`config.mk`:
```
export PLATFORM = asap7
export DESIGN_NAME = idex_stage
export DESIGN_NICKNAME = d
export VERILOG_FILES = /design/src/rtl/idex_stage.sv
export SDC_FILE = /design/constraint.sdc
export NUM_CORES = 1
export LEC_CHECK = 0
export BUFFER_PORTS_ARGS = -buffer_cell BUFx2_ASAP7_75t_R
export CAP_MARGIN = 20
export CORE_ASPECT_RATIO = 1.75
export CORE_UTILIZATION = 40
export CORNER = WC
export DETAILED_ROUTE_END_ITERATION = 8
export GPL_ROUTABILITY_DRIVEN = 0
export MAX_ROUTING_LAYER = M5
export PLACE_DENSITY = 0.75
export SLEW_MARGIN = 10
export SYNTH_ARGS = -nofsm -noshare
export SYNTH_HDL_FRONTEND = slang
export SYNTH_SLANG_ARGS = --single-unit
```
`constraint.sdc`:
```
# times in ps, capacitances in fF
create_clock -name clk -period 490 [get_ports clk]
set_input_delay 49 -clock clk [delete_from_list [all_inputs] [get_ports clk]]
set_output_delay 49 -clock clk [all_outputs]
set_load 1 [all_outputs]
```
`src/rtl/idex_stage.sv`:
```
// ID/EX pipeline register with load-use hazard detection and writeback bypass.
//
// Purpose:
//   Registers the decoded instruction from IF/ID into the EX stage. A load in EX whose
//   destination is read by the instruction in IF/ID raises stall and loads one bubble.
//   A flush (redirect resolved in EX) loads a bubble and overrides the stall. Register-file
//   operands are bypassed from the same-cycle writeback when the specifiers match.
//
// Ports:
//   clk, rst                   clock, asynchronous active-high reset
//   ifid_*                     decoded instruction fields from IF/ID
//   MEMWB_RegWrite/Rd/data     writeback port active in the same cycle
//   flush                      redirect resolved in EX; forces a bubble
//   IDEX_* / ReadingR*_IDEX    registered controls and specifiers
//   nakedA, nakedB             registered operands (after writeback bypass)
//   stall                      combinational; freezes PC and IF/ID
//   bubble_cnt                 bubble counter
//
// Configuration:
//   IDEX_BUBBLE_CNT_EN  when defined, bubble_cnt counts bubbles loaded while IF/ID held a
//                       valid instruction (saturating). Otherwise bubble_cnt is tied to 0.

module idex_stage #(
  parameter int unsigned DATA_W = 16,
  parameter int unsigned REG_W  = 3
) (
  input  logic              clk,
  input  logic              rst,
  input  logic              ifid_valid,
  input  logic [REG_W-1:0]  ifid_Rs,
  input  logic [REG_W-1:0]  ifid_Rt,
  input  logic [REG_W-1:0]  ifid_Rd,
  input  logic              ifid_ReadingRs,
  input  logic              ifid_ReadingRt,
  input  logic              ifid_RegWrite,
  input  logic              ifid_MemRead,
  input  logic              ifid_MemWrite,
  input  logic [DATA_W-1:0] ifid_A,
  input  logic [DATA_W-1:0] ifid_B,
  input  logic [DATA_W-1:0] ifid_Imm,
  input  logic [DATA_W-1:0] ifid_PC,
  input  logic              MEMWB_RegWrite,
  input  logic [REG_W-1:0]  MEMWB_Rd,
  input  logic [DATA_W-1:0] MEMWB_data,
  input  logic              flush,
  output logic              IDEX_valid,
  output logic              IDEX_RegWrite,
  output logic              IDEX_MemRead,
  output logic              IDEX_MemWrite,
  output logic              ReadingRs_IDEX,
  output logic              ReadingRt_IDEX,
  output logic [REG_W-1:0]  IDEX_Rs,
  output logic [REG_W-1:0]  IDEX_Rt,
  output logic [REG_W-1:0]  IDEX_Rd,
  output logic [DATA_W-1:0] nakedA,
  output logic [DATA_W-1:0] nakedB,
  output logic [DATA_W-1:0] IDEX_Imm,
  output logic [DATA_W-1:0] IDEX_PC,
  output logic              stall,
  output logic [15:0]       bubble_cnt
);

  logic              r_valid;
  logic              r_reg_write;
  logic              r_mem_read;
  logic              r_mem_write;
  logic              r_reading_rs;
  logic              r_reading_rt;
  logic [REG_W-1:0]  r_rs;
  logic [REG_W-1:0]  r_rt;
  logic [REG_W-1:0]  r_rd;
  logic [DATA_W-1:0] r_a;
  logic [DATA_W-1:0] r_b;
  logic [DATA_W-1:0] r_imm;
  logic [DATA_W-1:0] r_pc;

  logic              w_load_use;
  logic              w_capture;
  logic              w_bubble;
  logic [DATA_W-1:0] w_a;
  logic [DATA_W-1:0] w_b;

  // A load in EX that writes a register the IF/ID instruction actually reads.
  always_comb begin
    w_load_use = r_valid && r_mem_read && r_reg_write && ifid_valid &&
                 ((ifid_ReadingRs && (ifid_Rs == r_rd)) ||
                  (ifid_ReadingRt && (ifid_Rt == r_rd)));
  end

  // Flush wins: the stalled instruction is on the wrong path anyway.
  assign stall     = w_load_use && !flush;
  assign w_capture = !flush && !w_load_use && ifid_valid;
  assign w_bubble  = !w_capture;

  // Register file is written in the same cycle it is read, so pick up that write here.
  always_comb begin
    w_a = ifid_A;
    w_b = ifid_B;
    if (MEMWB_RegWrite && (MEMWB_Rd == ifid_Rs)) w_a = MEMWB_data;
    if (MEMWB_RegWrite && (MEMWB_Rd == ifid_Rt)) w_b = MEMWB_data;
  end

  always_ff @(posedge clk or posedge rst) begin
    if (rst) begin
      r_valid      <= 1'b0;
      r_reg_write  <= 1'b0;
      r_mem_read   <= 1'b0;
      r_mem_write  <= 1'b0;
      r_reading_rs <= 1'b0;
      r_reading_rt <= 1'b0;
      r_rs         <= '0;
      r_rt         <= '0;
      r_rd         <= '0;
      r_a          <= '0;
      r_b          <= '0;
      r_imm        <= '0;
      r_pc         <= '0;
    end else if (w_capture) begin
      r_valid      <= 1'b1;
      r_reg_write  <= ifid_RegWrite;
      r_mem_read   <= ifid_MemRead;
      r_mem_write  <= ifid_MemWrite;
      r_reading_rs <= ifid_ReadingRs;
      r_reading_rt <= ifid_ReadingRt;
      r_rs         <= ifid_Rs;
      r_rt         <= ifid_Rt;
      r_rd         <= ifid_Rd;
      r_a          <= w_a;
      r_b          <= w_b;
      r_imm        <= ifid_Imm;
      r_pc         <= ifid_PC;
    end else begin
      // Bubble: kill controls only; data fields keep their old contents.
      r_valid      <= 1'b0;
      r_reg_write  <= 1'b0;
      r_mem_read   <= 1'b0;
      r_mem_write  <= 1'b0;
      r_reading_rs <= 1'b0;
      r_reading_rt <= 1'b0;
    end
  end

`ifdef IDEX_BUBBLE_CNT_EN
  logic [15:0] r_bubble_cnt;

  // Counts only bubbles that displaced a real instruction (stall or flush).
  always_ff @(posedge clk or posedge rst) begin
    if (rst) begin
      r_bubble_cnt <= 16'h0000;
    end else if (ifid_valid && w_bubble && (r_bubble_cnt != 16'hFFFF)) begin
      r_bubble_cnt <= r_bubble_cnt + 16'd1;
    end
  end

  assign bubble_cnt = r_bubble_cnt;
`else
  assign bubble_cnt = 16'h0000;
`endif

  assign IDEX_valid     = r_valid;
  assign IDEX_RegWrite  = r_reg_write;
  assign IDEX_MemRead   = r_mem_read;
  assign IDEX_MemWrite  = r_mem_write;
  assign ReadingRs_IDEX = r_reading_rs;
  assign ReadingRt_IDEX = r_reading_rt;
  assign IDEX_Rs        = r_rs;
  assign IDEX_Rt        = r_rt;
  assign IDEX_Rd        = r_rd;
  assign nakedA         = r_a;
  assign nakedB         = r_b;
  assign IDEX_Imm       = r_imm;
  assign IDEX_PC        = r_pc;

endmodule
```
==> run metrics, run 1 <==
count of input and output buffers=181; clock sink count=79; worst skew pair latency=98 ps; fin nets=1115; Vias=9252; P_int=0.2881 mW; Final HPWL DP=1934 microns; Die X=13.91 microns; Netlist cell types=23; Avg WL per Cell=2.567 microns; Area growth syn-to-layout=15.20%; Mean Syn Cell Area=0.1184 sq um; peak supply drop=1.165 mV; mapped cell area=99.30 sq um; DR WL M3=1527 microns; final WL=3003 microns; max-cap viol count=0; fin crit period=477.9 ps; part of the power in combinational logic=0.402; residual DRC count=0; Critical Path Sink Type=primary output; CP max-delay cell=DFFASRHQNx1; die span in y=22.84 microns; Slew Viols, Final=0; switch share=0.3652; Core Box Area=243.8 sq um; grt total ovfl=0; placed cells=1137; worst-path cell chain=XNOR2x1, OR4x1, AOI21x1, AND2x2, BUFx3; clock buffer count from CTS=9; Crit Path Category=flip-flop to primary output; Ports=198; post-route ant nets=0; Leakage=1014 nW; M2 Wirelength=945 microns; first-pass GRT wire length=4479 microns; largest net degree at the start of global routing=76; status=finished clean; Setup-failing EPs final=0; Via density=7.908; detailed-routed wire length on M4=373 microns; class of the worst hold path=input pin to flip-flop; clock power share=0.227; Clock Tree Buf Depth=2; initial cell density of the core=0.4074; Layout Utilization=0.4693; synth warn=1; Switching Power=0.1664 mW; Mapped Cells=839; Max Freq=2092 MHz; Worst Skew=7.553 ps; # diodes=0; Seq pwr share=0.371; Synth area leader=DFFASRHQNx1; crit path launch type=flip-flop; Finished Cell Area=114.4 sq um; CTS tree=done; std cell rows=76; TritonRoute pass-1 iters=4; CTS H-tree lvls=3; Worst Path Arrival=429 ps; top cells by area, synth=DFFASRHQNx1 30%, AND3x1 10%, AO21x1 9.3%, OR5x1 8.6%, BUFx2 8.1%; WP data required=441 ps; DR iter-0 viols=282; Clock Tree Root=BUFx4; Design Power=0.4555 mW; register area share after synthesis=0.3016; worst-margin pin slew=278.1 ps; gr usage total=0.1448; Slew Limit Headroom=0.1309; vias in the first global route=8070; Power Dens Cells=3982 nW/um^2; layout cell share with drive strength beyond 1=0.2868; Worst-path clk slew=40 ps; Cell Count, Final, Fillers Out=1170; Hold Vio Cnt, Final=0; RSZ-0062 raised after global routing=yes; crit-path max FO=3; CP peak stage delay=120 ps; Period Utilization, post-route=0.9754; placed cell area=111.3 sq um; Die Footprint=317.7 sq um; post-synth top area share=0.3016; Synth Register Bits=79
## placed cells by master, fill, tap and decap left out, drive strengths merged
master       n
AND2         3
AND3       119
AND4         2
AO21       106
AO221       32
AOI21        1
AOI22       41
BUF        236
DFFASRHQN   79
INV        130
NAND2        1
NOR2         2
OA211       32
OR4         46
OR5         73
TIEHI       79
TIELO       16
XNOR2        8
XOR2        12
## synthesized netlist by cell type, drive strengths merged
cell type	number
AOI22	41
DFFASRHQN	79
AO221	32
AOI21	1
AO21	106
BUF	154
AND2	3
AND3	119
INV	126
OR5	73
XOR2	12
NOR2	2
OA211	32
TIELO	1
TIEHI	1
NAND2	1
OR4	46
XNOR2	8
AND4	2
## metal layers
| metal | up-vias | part of all wire | global-route usage |
|---|---|---|---|
| M4 | 151 | 0.12 | 0.02849 |
| M5 | 0 | 0.052 | 0.04360 |
| M1 | 3266 | - | - |
| M2 | 4895 | 0.31 | 0.2408 |
| M7 | - | 0 | - |
| M6 | 0 | 0 | - |
| M3 | 940 | 0.51 | 0.2288 |
## worst paths after layout
kind	startpoint	end	slack (ps)	depth (start not counted)
worst max register to register	IDEX_Rd[1]$_DFFE_PP0P_	IDEX_Rs[2]$_DFFE_PP0P_	23	6
worst max-delay path	IDEX_Rd[0]$_DFFE_PP0P_	stall	12	5
worst min register to register	IDEX_Imm[0]$_DFFE_PP0P_	IDEX_Imm[0]$_DFFE_PP0P_	106	2
max in group asynchronous	rst	nakedA[14]$_DFFE_PP0P_	308	5
min in group asynchronous	rst	IDEX_PC[4]$_DFFE_PP0P_	32	4
worst min-delay path	ifid_PC[4]	IDEX_PC[4]$_DFFE_PP0P_	19	3
## final cells by class
class	count	area, sq um
flip-flops and latches	79	29.95
inverters	126	5.613
well taps	152	4.432
multi-input cells	478	51.41
tie cells	95	4.155
clock buffers	12	1.502
clock inverters	4	0.3062
repair buffers	224	17.03
fillers	1384	129.4
## power groups by stage
| stage | logic [mW] | clock network [mW] | registers [mW] |
|---|---|---|---|
| final | 0.183 | 0.103 | 0.169 |
| after global routing | 0.192 | 0.108 | 0.170 |
| after floorplan | 0.143 | 0 | 0.171 |
| after global placement | 0.178 | 0 | 0.173 |
| after detailed placement | 0.179 | 0 | 0.173 |
| after CTS | 0.182 | 0.103 | 0.169 |
## metrics by stage
stage          TNS, ps  setup WS, ps  hold slack (ps)
2_1_floorplan        0         47.44            49.62
3_3_place_gp         0         39.72            76.54
3_5_place_dp         0         36.29            76.59
4_1_cts              0         2.792            4.167
5_1_grt         -8.142        -8.142            10.78
6_report             0         12.06            18.56
## cells by family after synthesis
group / after synthesis / synth area share
xor+xnor: 20 / 0.03318
other cells: 2 / 0.0008809
buf+inv: 280 / 0.1799
compound gates: 212 / 0.2393
flops: 79 / 0.3016
simple gates: 246 / 0.2452
## what timing repair did
item,4_1_cts,5_1_grt
pin swaps,0,4
resized for setup,0,1
hold buffers,11,1
endpoints found under the setup margin,1,1
setup buffers,2,3
hold endpoints to repair,46,3
## flip-flops by register name, summed over array words and instances, names as in the netlist
signal and cells:
IDEX_RegWrite 1, IDEX_Rt 3, IDEX_valid 1, ReadingRs_IDEX 1, IDEX_PC 16, IDEX_Imm 16
IDEX_Rs 3, nakedB 16, IDEX_MemWrite 1, nakedA 16, IDEX_MemRead 1, ReadingRt_IDEX 1
IDEX_Rd 3
## worst max-delay path, delay by kind of cell (launching register included)
family                 cells  cell delay (ps)
buffers and inverters      1               26
flip-flops                 1              120
AO/OA/AOI/OAI              1               31
AND/OR/NAND/NOR            2              112
XOR/XNOR                   1               43
No activity file was read; power rests on OpenSTA's default activity.
==> run 2: changes to the inputs <==
Settings changed: CORE_UTILIZATION 40 to 55, PLACE_DENSITY 0.75 to 0.94.
==> run metrics, run 2 (synthesis results as in run 1) <==
Power Dens Cells=3902 nW/um^2 (was 3982 nW/um^2); Via density=8.131 (was 7.908); count of input and output buffers=181 (unchanged); Period Utilization, post-route=0.9800 (was 0.9754); Slew Viols, Final=0 (unchanged); final setup margin=9.776 ps (was 12.06 ps); CTS tree=done (unchanged); placed cell area=110.6 sq um (was 111.3 sq um); Die Footprint=240.4 sq um (was 317.7 sq um); fin crit period=480.2 ps (was 477.9 ps); dpl ws=43.47 ps (was 36.29 ps); gr usage total=0.1752 (was 0.1448); TNS Setup=0 ps (unchanged); DR iter-0 viols=405 (was 282); clock sink count=79 (unchanged); Design Power=0.4432 mW (was 0.4555 mW); layout cell share with drive strength beyond 1=0.2875 (was 0.2868); status=finished clean (unchanged); Leakage=1009 nW (was 1014 nW); RSZ-0062 raised after global routing=yes (unchanged); grt total ovfl=0 (unchanged); Critical Path Sink Type=primary output (unchanged); Vias=9342 (was 9252); std cell rows=65 (was 76); fin nets=1116 (was 1115); crit-path max FO=4 (was 3); Max Freq=2082 MHz (was 2092 MHz); Die X=12.16 microns (was 13.91 microns); Hold Vio Cnt, Final=0 (unchanged); class of the worst hold path=input pin to async pin (was input pin to flip-flop); WP data required=441 ps (about the same); Slew Limit Headroom=0.1942 (was 0.1309); worst skew pair latency=97 ps (was 98 ps); Area growth syn-to-layout=14.36% (was 15.20%); Final HPWL DP=1850 microns (was 1934 microns); clock buffer count from CTS=9 (unchanged); Layout Utilization=0.6408 (was 0.4693); Avg WL per Cell=2.426 microns (was 2.567 microns); crit path launch type=flip-flop (unchanged); Worst Skew=7.792 ps (was 7.553 ps); vias in the first global route=8351 (was 8070); WHS=18.72 ps (was 18.56 ps); Ports=198 (unchanged); placed cells=1114 (was 1137); initial cell density of the core=0.5603 (was 0.4074); max-cap viol count=0 (unchanged); Crit Path Category=flip-flop to primary output (unchanged); Clock Tree Buf Depth=2 (unchanged); worst-margin pin slew=257.9 ps (was 278.1 ps); Worst-path clk slew=41 ps (was 40 ps); largest net degree at the start of global routing=76 (unchanged); peak supply drop=1.842 mV (was 1.165 mV); Cell Count, Final, Fillers Out=1149 (was 1170); Clock Tree Root=BUFx4 (unchanged); # diodes=0 (unchanged); most common cell after layout, fill and taps aside=BUFx2 (unchanged); post-route ant nets=0 (unchanged); TritonRoute pass-1 iters=4 (unchanged); Finished Cell Area=113.6 sq um (was 114.4 sq um); final WL=2788 microns (was 3003 microns); Core Box Area=177.2 sq um (was 243.8 sq um); CTS H-tree lvls=3 (unchanged); die span in y=19.78 microns (was 22.84 microns); most frequent cells in the layout=207 x BUFx2, 123 x INVx1, 119 x AND3x1 (was 204 x BUFx2, 123 x INVx1, 119 x AND3x1); Setup-failing EPs final=0 (unchanged); Worst Path Arrival=431 ps (was 429 ps); first-pass GRT wire length=4207 microns (was 4479 microns); residual DRC count=0 (unchanged)
-- run 2: power by group --
part | switching, mW | leakage [nW] | internal, mW | total [mW]
clock | 0.0583 | 25.0 | 0.0329 | 0.0913
combinational | 0.0959 | 785 | 0.0852 | 0.182
sequential | 0.0141 | 198 | 0.156 | 0.170
-- run 2: worst max-delay path, stage by stage (launching register included) --
cell,delay [ps]
DFFASRHQNx1,125
XNOR2x1,46
OR4x1,73
AOI21x1,27
AND2x2,37
BUFx3,27
-- run 2: worst paths after layout --
path                                           from                       end  slack [ps]  cells after the start
setup / recovery             IDEX_Rd[0]$_DFFE_PP0P_                     stall          10                      5
hold reg to reg            IDEX_Imm[12]$_DFFE_PP0P_  IDEX_Imm[12]$_DFFE_PP0P_         106                      2
setup reg to reg             IDEX_Rd[0]$_DFFE_PP0P_   IDEX_Imm[2]$_DFFE_PP0P_          17                      6
min in group clk                         ifid_Rd[2]    IDEX_Rd[2]$_DFFE_PP0P_          19                      3
hold / removal                                  rst    IDEX_PC[1]$_DFFE_PP0P_          19                      3
max in group asynchronous                       rst    nakedA[11]$_DFFE_PP0P_         299                      4
-- run 2: cell type report --
cell class                      count  area [sq um]
Clock buffer                       10        0.9914
Clock inverter                      6        0.5540
Fill cell                         904         63.66
Inverter                          126         5.599
Multi-Input combinational cell    478         51.41
Sequential cell                    79         29.95
Tap cell                          130         3.791
Tie cell                           95         4.155
Timing Repair Buffer              225         17.12
-- run 2: what timing repair did --
item,in CTS,in global routing
gates cloned,0,0
gates resized for setup,0,2
setup endpoints to repair,1,2
pin swaps,0,6
hold buffers,11,0
setup buffers,5,3
endpoints found under the hold margin,8,0
-- run 2: layer usage --
layer	wire length, microns	global-route usage
M4	406	0.02707
M3	1421	0.2833
M5	246	0.07262
M2	714	0.2736
M7	0	-
M6	0	-
